File: src/rtl/mux4_scan_sequencer.sv
// rtl/mux4_scan_sequencer.sv - steps a 4:1 mux through channels 0..3 and packs one sample per channel into a word
// Optional macro MUX4_SCAN_CONTINUOUS_EN: restart the scan after every word until iStop.
module mux4_scan_sequencer #(
    parameter int DWELL = 4,
    parameter int CNT_W = 8
) (
    input  logic       iClk,
    input  logic       iReset,
    input  logic       iStart,
    input  logic       iStop,
    input  logic       iSample,
    output logic [1:0] oSelector,
    output logic [3:0] oData,
    output logic       oValid,
    output logic       oBusy
);

    typedef enum logic [1:0] {
        IDLE,
        SCAN,
        DONE
    } state_t;

    localparam logic [CNT_W-1:0] LAST_COUNT = CNT_W'(DWELL - 1);

    state_t           state;
    logic [CNT_W-1:0] count;
    logic [2:0]       shadow;

    always_ff @(posedge iClk or posedge iReset) begin
        if (iReset) begin
            state     <= IDLE;
            oSelector <= 2'd0;
            count     <= '0;
            shadow    <= 3'd0;
            oData     <= 4'd0;
            oValid    <= 1'b0;
            oBusy     <= 1'b0;
        end else begin
            oValid <= 1'b0;
            if (iStop) begin
                state     <= IDLE;
                oSelector <= 2'd0;
                count     <= '0;
                oBusy     <= 1'b0;
            end else begin
                case (state)
                    IDLE: begin
                        if (iStart) begin
                            state     <= SCAN;
                            oSelector <= 2'd0;
                            count     <= '0;
                            oBusy     <= 1'b1;
                        end
                    end
                    SCAN: begin
                        // Only the final dwell cycle is sampled so the mux has settled.
                        if (count == LAST_COUNT) begin
                            count <= '0;
                            case (oSelector)
                                2'd0: begin
                                    shadow[0] <= iSample;
                                    oSelector <= 2'd1;
                                end
                                2'd1: begin
                                    shadow[1] <= iSample;
                                    oSelector <= 2'd2;
                                end
                                2'd2: begin
                                    shadow[2] <= iSample;
                                    oSelector <= 2'd3;
                                end
                                default: begin
                                    oData  <= {iSample, shadow};
                                    oValid <= 1'b1;
                                    state  <= DONE;
                                end
                            endcase
                        end else begin
                            count <= count + 1'b1;
                        end
                    end
                    DONE: begin
                        oSelector <= 2'd0;
                        count     <= '0;
`ifdef MUX4_SCAN_CONTINUOUS_EN
                        state     <= SCAN;
`else
                        state     <= IDLE;
                        oBusy     <= 1'b0;
`endif
                    end
                    default: begin
                        state     <= IDLE;
                        oSelector <= 2'd0;
                        count     <= '0;
                        oBusy     <= 1'b0;
                    end
                endcase
            end
        end
    end

endmodule

File: config.mk
export PLATFORM = asap7
export DESIGN_NAME = mux4_scan_sequencer
export DESIGN_NICKNAME = d
export VERILOG_FILES = /design/src/rtl/mux4_scan_sequencer.sv
export SDC_FILE = /design/constraint.sdc
export NUM_CORES = 1
export LEC_CHECK = 0
export ABC_AREA = 1
export BUFFER_PORTS_ARGS = -buffer_cell BUFx2_ASAP7_75t_R
export CAP_MARGIN = 20
export CORE_ASPECT_RATIO = 2
export CORE_MARGIN = 1
export CORE_UTILIZATION = 50
export CORNER = TC
export DETAILED_ROUTE_END_ITERATION = 6
export PLACE_DENSITY = 0.69
export SYNTH_ARGS = -nofsm -noshare
export SYNTH_HDL_FRONTEND = slang
export SYNTH_SLANG_ARGS = --single-unit
File: constraint.sdc
# times in ps, capacitances in fF
create_clock -name iClk -period 285 [get_ports iClk]
set_clock_uncertainty 20 [all_clocks]
set_input_delay 14.25 -clock iClk [delete_from_list [all_inputs] [get_ports iClk]]
set_output_delay 14.25 -clock iClk [all_outputs]
set_load 5 [all_outputs]
# Word-level counts from Yosys, hierarchy flattened

Cells that the tools add are included.

Register bits: 21
Word-level logic and storage cells: 52
Output and inout port bits: 8
Bits of input ports: 5

Bitwise gates (word level): 2
Equal/unequal tests: 9
Multiplexer cells: 21
Reduce and logical (&&, ||, !) cells: 10
$add $sub $neg: 1

Operators by type and width:

| kind                | count |
|---|---|
| $mux 8              | 3 |
| $pmux 8 s2          | 1 |
| $reduce_and 4->1    | 4 |
| $mux 2              | 7 |
| $ne 3x3->1 const B  | 3 |
| $add 8x1->8 const B | 1 |
| $eq 8x2->1 const B  | 1 |
| $pmux 2 s2          | 2 |
| $mux 1              | 6 |
| $pmux 2 s3          | 1 |
| $reduce_and 3->1    | 2 |
| $ne 5x2->1 const B  | 1 |
| $eq 2x1->1 const B  | 2 |
| $logic_not 2->1     | 2 |
| $reduce_or 3->1     | 1 |
| $eq 2x2->1 const B  | 1 |
| $ne 2x2->1 const B  | 1 |
| $not 1->1           | 2 |
| $pmux 1 s2          | 1 |
| $reduce_and 2->1    | 1 |

# Logic depth before layout (Yosys ltp)

Gate-level depths: netlist of the first run.

Word-level depth: 6
Mapped depth: 7
Mapped depth without buffers: 7

# Worst setup path before layout of the first run

OpenSTA, ideal clock, no wires.

Path kind: register to register
Start point: register state[0]
End point: register count[4]
Period minus slack after synthesis: 256.3 ps
Cell stages (with the launch flop): 7
Setup slack: 28.7 ps
Arrival time: 216.0 ps
Cell sequence: DFFASRHQNx1 > INVx2 > NOR2x2 > AOI21x1 > NAND2x1 > NAND2x1 > AND3x2

Longest elaborated chain between the ends: 3
Elaborated cells on any way between the ends: 5
Classes of those cells: eq/ne (2); mux (2); reduce/logical (1)

Ends and longest elaborated chain:

| item                                          | line | text |
|---|---|---|
| from (decl)                                   | 26   | `state_t state;` |
| from (signal assigned)                        | 32   | `state <= IDLE;` |
| from (signal assigned)                        | 42   | `state <= IDLE;` |
| from (signal assigned)                        | 50   | `state <= SCAN;` |
| $eq 2x1->1 or $logic_not 2->1 (tied branches) | 47   | `case (state)` |
| $pmux 8 s2                                    | 47   |  |
| $mux 8                                        | 41   | `if (iStop) begin` |
| to (signal assigned)                          | 80   | `count <= count + 1'b1;` |
| to (decl)                                     | 27   | `logic [CNT_W-1:0] count;` |

Several ways; a longest one is shown, not always the timed one.
A chain may end at the register's enable or synchronous reset.

# Final worst setup path of the first run

Same ends and word-level chain as after synthesis.

==> results.cfg, run 1 <==
[run_status]
status = finished, final reports clean

[sta]
setup_viol = 0
fin_crit_sh = 0.8981
clock.fmax_mhz = 3907
fin_crit_ps = 256.0
maxSlewViolCount = 0
setup_tns_ps = 0
slew_headroom = 0.4544
worst_pin_slew_ps = 174.6
final_hold_viol_count = 0
rsz0062_at_grt = false

[synth]
yosys_warnings = 1
synth_top_area_frac = 0.4194
postSynthAreaPerCell_um2 = 0.1366
synth.most_common_cell = NAND2x1
yosys-top-cells-count = 24 x NAND2x1, 22 x INVx1, 21 x DFFASRHQNx1
synthCells = 139
yosys.area.top_type = DFFASRHQNx1
async_flop_share = 1.000
yosys-top-cells-area = DFFASRHQNx1 42%, NAND2x1 11%, NOR2x2 5.4%, INVx1 5.1%, NAND3x1 5.1%
synth_ff_type = DFFASRHQNx1
seq_area_frac_synth = 0.4194
synth_area_um2 = 18.98
ys_types = 24
yosys_register_bits = 21

[clock_tree]
clk_latency_ps = 47
numCtsBuffers = 3
cts_root_buffer = BUFx2
cts_setup_buffers = 0
htree_levels = 1
numClockSinks = 21
tritoncts = done
clkTransAtPathRegs_ps = 35
clockBufferDepth = 2

[pwr]
powerDensity_nw_per_um2 = 5203
ir_drop_uv = 2454
power.static_leakage_uw = 0.01723

[worst_setup_path]
rrSetupSlack_ps = 29
path_max_fanout = 5
crit_chain = INVx2, NOR2x2, AOI21x1, NAND2x1, NAND2x1, AND3x2
critPathMaxStageDelay_ps = 76
cp.arrival_ps = 267
crit_top_cell = NAND2x1
cp_slowest_cell = DFFASRHQNx1
critPathLaunchType = register
end_kind = register
crit_type = reg2reg
cp_num_buf_inv = 1
crit_required_ps = 296
r2r-end = count[4]
path_delay_family = simple AND/OR/NAND/NOR gates
r2r-start = state[0]
reg2regPathDepth = 6

[routing]
drc = 0
first_pass_iters = 2
m3_length_um = 206
drt_iter0_drc = 12
dr_total_vias = 1221
wl_per_cell_um = 1.292
route.m4.wl_um = 8
wl_m2_um = 94
viasPerCell = 4.884
ant_nets = 0
finalWirelength_um = 323

[floorplan]
dieArea_um2 = 68.09
io_pins = 13
die_w_um = 6.356
placementRows = 31
coreArea_um2 = 36.16
floorplan.initialDensity = 0.5250
die_h_um = 10.71

[placed_design]
dpl_cell_area_um2 = 23.07
dp_cells = 239
dp_hpwl_um = 274.6
portBuffers = 12
place_congestion = 0.5381

[global_routing]
grt_max_degree = 22
first_global_vias = 1267
grt-ovfl-total = 0
grt_first_pass_wirelength_um = 540
track_usage = 0.06308

[finish]
final_cells = 250
fin_nets = 194
fin_area_um2 = 23.87
final_util = 0.6601
area_growth_syn_to_layout_pct = 25.73
n_antenna_cell = 0
drive_gt1_frac = 0.3085
fill_cells = 224

[job]
drv_cap = 0

[worst_hold_path]
min_path_type = in2async
stage by stage:
| step | hold WS, ps | worst slack (ps) | power [µW] |
|---|---|---|---|
| floorplan | 1.456 | 28.71 | 79.75 |
| global placement | 31.06 | 34.20 | 84.57 |
| detailed placement | 31.59 | 32.16 | 84.81 |
| CTS | 3.662 | 28.46 | 125.1 |
| global route | 4.819 | 22.55 | 128.3 |
| finish | 1.599 | 29.05 | 124.2 |
area by class of cell:
class                           instances  area [µm²]  share of cell area
Inverter                               26       1.225             0.05131
Clock buffer                            4      0.2916             0.01222
Tap cell                               62       1.808             0.07575
Timing Repair Buffer                   25       1.910             0.08002
Sequential cell                        21       7.961              0.3335
Multi-Input combinational cell         91       9.754              0.4087
Tie cell                               21      0.9185             0.03848
placed cells by master (no fill, tap or decap), types with 4 or more instances in the layout:
cell,instances
AND2x2,9
TIEHIx1,21
NOR2x1,10
NOR2x2,7
DFFASRHQNx1,21
NAND3x1,6
INVx1,22
AOI21x1,6
BUFx3,6
AO21x1,4
BUFx2,23
NAND2x1,24
OAI21x1,6
worst max-delay path by stage:
stage / start / end / cells past startpoint
4_1_cts: state[0] / count[4] / 6
6_report: state[0] / count[4] / 6
3_3_place_gp: count[7] / count[1] / 6
2_1_floorplan: state[0] / count[4] / 6
3_5_place_dp: count[7] / oSelector[0] / 6
5_1_grt: count[7] / shadow[1] / 6
cell families after synthesis:
logic type             count (synthesis)  share of synthesized area
AND/OR/NAND/NOR                       70                     0.3871
flip-flops                            21                     0.4194
XOR/XNOR                               2                    0.01843
other                                  1                   0.002304
AO/OA/AOI/OAI                         19                     0.1083
buffers and inverters                 26                    0.06452
where the power goes:
part / switching (µW) / total (µW) / internal (µW) / leakage [µW]
Combinational: 15.2 / 23.1 / 7.92 / 0.0135
Clock: 25.4 / 39.7 / 14.4 / 0.000273
Sequential: 1.67 / 61.3 / 59.7 / 0.00342
worst reg2reg max path: cells and delay by family (launching register included):
kind                   cells  stage delay (ps)
AND/OR/NAND/NOR            4               85
flip-flops                 1               76
AO/OA/AOI/OAI              1               35
buffers and inverters      1               25
state kept, by name, indices dropped and copies added (netlist names):
name / flops
count: 8
oSelector: 2
oValid: 1
state: 2
oData: 4
oBusy: 1
shadow: 3
what timing repair did:
| item | 4_1_cts | 5_1_grt |
|---|---|---|
| endpoints found under the setup margin | 0 | 0 |
| endpoints found under the hold margin | 28 | 0 |
| hold buffers | 7 | 0 |
| resized for setup | 0 | 0 |
layer usage:
metal	vias to the layer above	share of wire	GRT usage
M6	0	0	0
M5	0	0.040	0.02620
M1	500	-	-
M7	-	0	0
M4	12	0.025	0.009135
M2	676	0.29	0.09462
M3	33	0.64	0.1678
(Power assumes the default switching activity.)
==> run 2: changes to the inputs <==
==> constraint.sdc (replaced) <==
# times in ps, capacitances in fF
create_clock -name iClk -period 290 [get_ports iClk]
set_clock_uncertainty 20 [all_clocks]
set_input_delay 14.5 -clock iClk [delete_from_list [all_inputs] [get_ports iClk]]
set_output_delay 14.5 -clock iClk [all_outputs]
set_load 5 [all_outputs]
==> run 2 against run 1 <==
  * Worst setup slack got worse by 16 ps
  * Utilization shrank 1.2 points
  * Count of clock-buffer cells in the layout unchanged
  * First-iteration DRC count stayed put
  * Sequential cell count did not move
  * Cell count is 2.0% lower
  * Global-route usage shrank 0.22 points
  * Fmax decreased by 7.7%
  * Register-to-register slack lost 16 ps
  * Combinational power down 10%
  * Clock power is 3% higher
  * Sequential power shrank 1%
  * Highest routed layer unchanged
==> results.cfg, run 2 (synthesized netlist as in run 1, its figures left out) <==
[pwr]
pwr-share-seq = 0.495
sw_frac_of_total = 0.3509
ir_drop_uv = 1886
pwr-share-clk = 0.336
finalPower_uw = 122.3
power.share.combinational = 0.170
switching_power_uw = 42.92
powerDensity_nw_per_um2 = 5217
power.static_leakage_uw = 0.01651
internal-power_uw = 79.38

[placed_design]
dpl_cell_area_um2 = 22.72
dp_hpwl_um = 262.8
portBuffers = 12
place_congestion = 0.5614

[floorplan]
floorplan.initialDensity = 0.5250
die_w_um = 6.356
placementRows = 31
coreArea_um2 = 36.16
die_h_um = 10.71
dieArea_um2 = 68.09
io_pins = 13

[sta]
final_hold_viol_count = 0
maxSlewViolCount = 0
clock.fmax_mhz = 3607
fin_crit_sh = 0.9559
setup_viol = 0
rsz0062_at_grt = false
holdWs_ps = 0.2652
slew_headroom = 0.4550
fin_crit_ps = 277.2
worst_pin_slew_ps = 174.4
setup_tns_ps = 0

[global_routing]
grt_first_pass_wirelength_um = 527
grt-ovfl-total = 0
first_global_vias = 1197
grt_max_degree = 22
track_usage = 0.06090

[routing]
drc = 0
m3_length_um = 200
wl_m2_um = 94
wl_per_cell_um = 1.298
dr_total_vias = 1216
viasPerCell = 4.963
drt_iter0_drc = 12
route.m4.wl_um = 10
finalWirelength_um = 318
ant_nets = 0
first_pass_iters = 2

[clock_tree]
htree_levels = 1
cts_root_buffer = BUFx2
cts_setup_buffers = 0
clkTransAtPathRegs_ps = 38
numCtsBuffers = 3
clockBufferDepth = 2
tritoncts = done
clk_latency_ps = 48
cts_resized = 0
numClockSinks = 21

[finish]
final_common_cell = NAND2x1
fin_nets = 189
area_growth_syn_to_layout_pct = 23.50
fill_cells = 220
fin_area_um2 = 23.44
top_register = count
top_regs = count x8, oData x4, shadow x3
n_antenna_cell = 0
drive_gt1_frac = 0.2896
final_util = 0.6484
largest_register_ffs = 8
final_cell_mix = 24 x NAND2x1, 22 x INVx1, 22 x BUFx2

[worst_setup_path]
path_max_fanout = 6
end_kind = register
critPathLaunchType = register
crit_required_ps = 302
crit_type = reg2reg
cp.arrival_ps = 289

[job]
drv_cap = 0

[run_status]
status = finished, final reports clean

[worst_hold_path]
min_path_type = in2async
==> run 2: changes by cell type in the layout (fill, tap and decap cells not counted), sizes merged <==
cell / delta
BUF: -5
==> run 2: area by class of cell <==
type,instances,area (µm²),share of cell area
clock buffer,4,0.2916,0.01244
inverter,26,1.225,0.05224
multi-input combinational,91,9.754,0.4160
sequential,21,7.961,0.3396
tap,62,1.808,0.07711
tie,21,0.9185,0.03918
timing repair buffer,20,1.487,0.06343
==> run 2: timing repair <==
item,CTS,global route
setup endpoints to repair,0,0
endpoints found under the hold margin,28,0
hold buffers,6,0
==> run 2: stage by stage <==
| step | instances | setup slack [ps] |
|---|---|---|
| after floorplan | 159 | 33.71 |
| after global placement | 235 | 25.25 |
| after detailed placement | 235 | 20.97 |
| after CTS | 245 | 15.69 |
| after global routing | 245 | 6.207 |
| final | 245 | 12.78 |
==> run 2: worst max-delay path: stages, from the launching register on <==
cell         delay (ps)
DFFASRHQNx1          83
INVx2                26
NOR2x2               18
AOI21x1              44
NAND2x1              24
NAND2x1              15
AND3x2               29
==> run 2: power groups by stage <==
stage               Clock (µW)  Combinational [µW]  Sequential (µW)
floorplan                    0                15.9             62.5
global placement             0                19.2             62.6
detailed placement           0                19.3             62.7
CTS                       40.7                20.7             60.5
global route              42.8                21.9             60.6
finish                    41.0                20.7             60.5
==> run 2: worst paths after layout <==
kind,start,endpoint,slack [ps],cells past startpoint
max in group asynchronous,iReset,count[0],217,3
setup reg to reg,state[0],count[4],13,6
setup / recovery,state[0],count[4],13,6
min in group iClk,iStart,oBusy,5,4
hold reg to reg,oData[2],oData[2],34,1
hold / removal,iReset,shadow[1],0.3,3
==> run 2: per-layer routing <==
metal | share of wire | up-vias | GRT usage
M1 | - | 491 | -
M2 | 0.30 | 685 | 0.09476
M3 | 0.63 | 31 | 0.1600
M4 | 0.031 | 9 | 0.009135
M5 | 0.038 | 0 | 0.02371
M6 | 0 | 0 | 0
M7 | 0 | - | 0
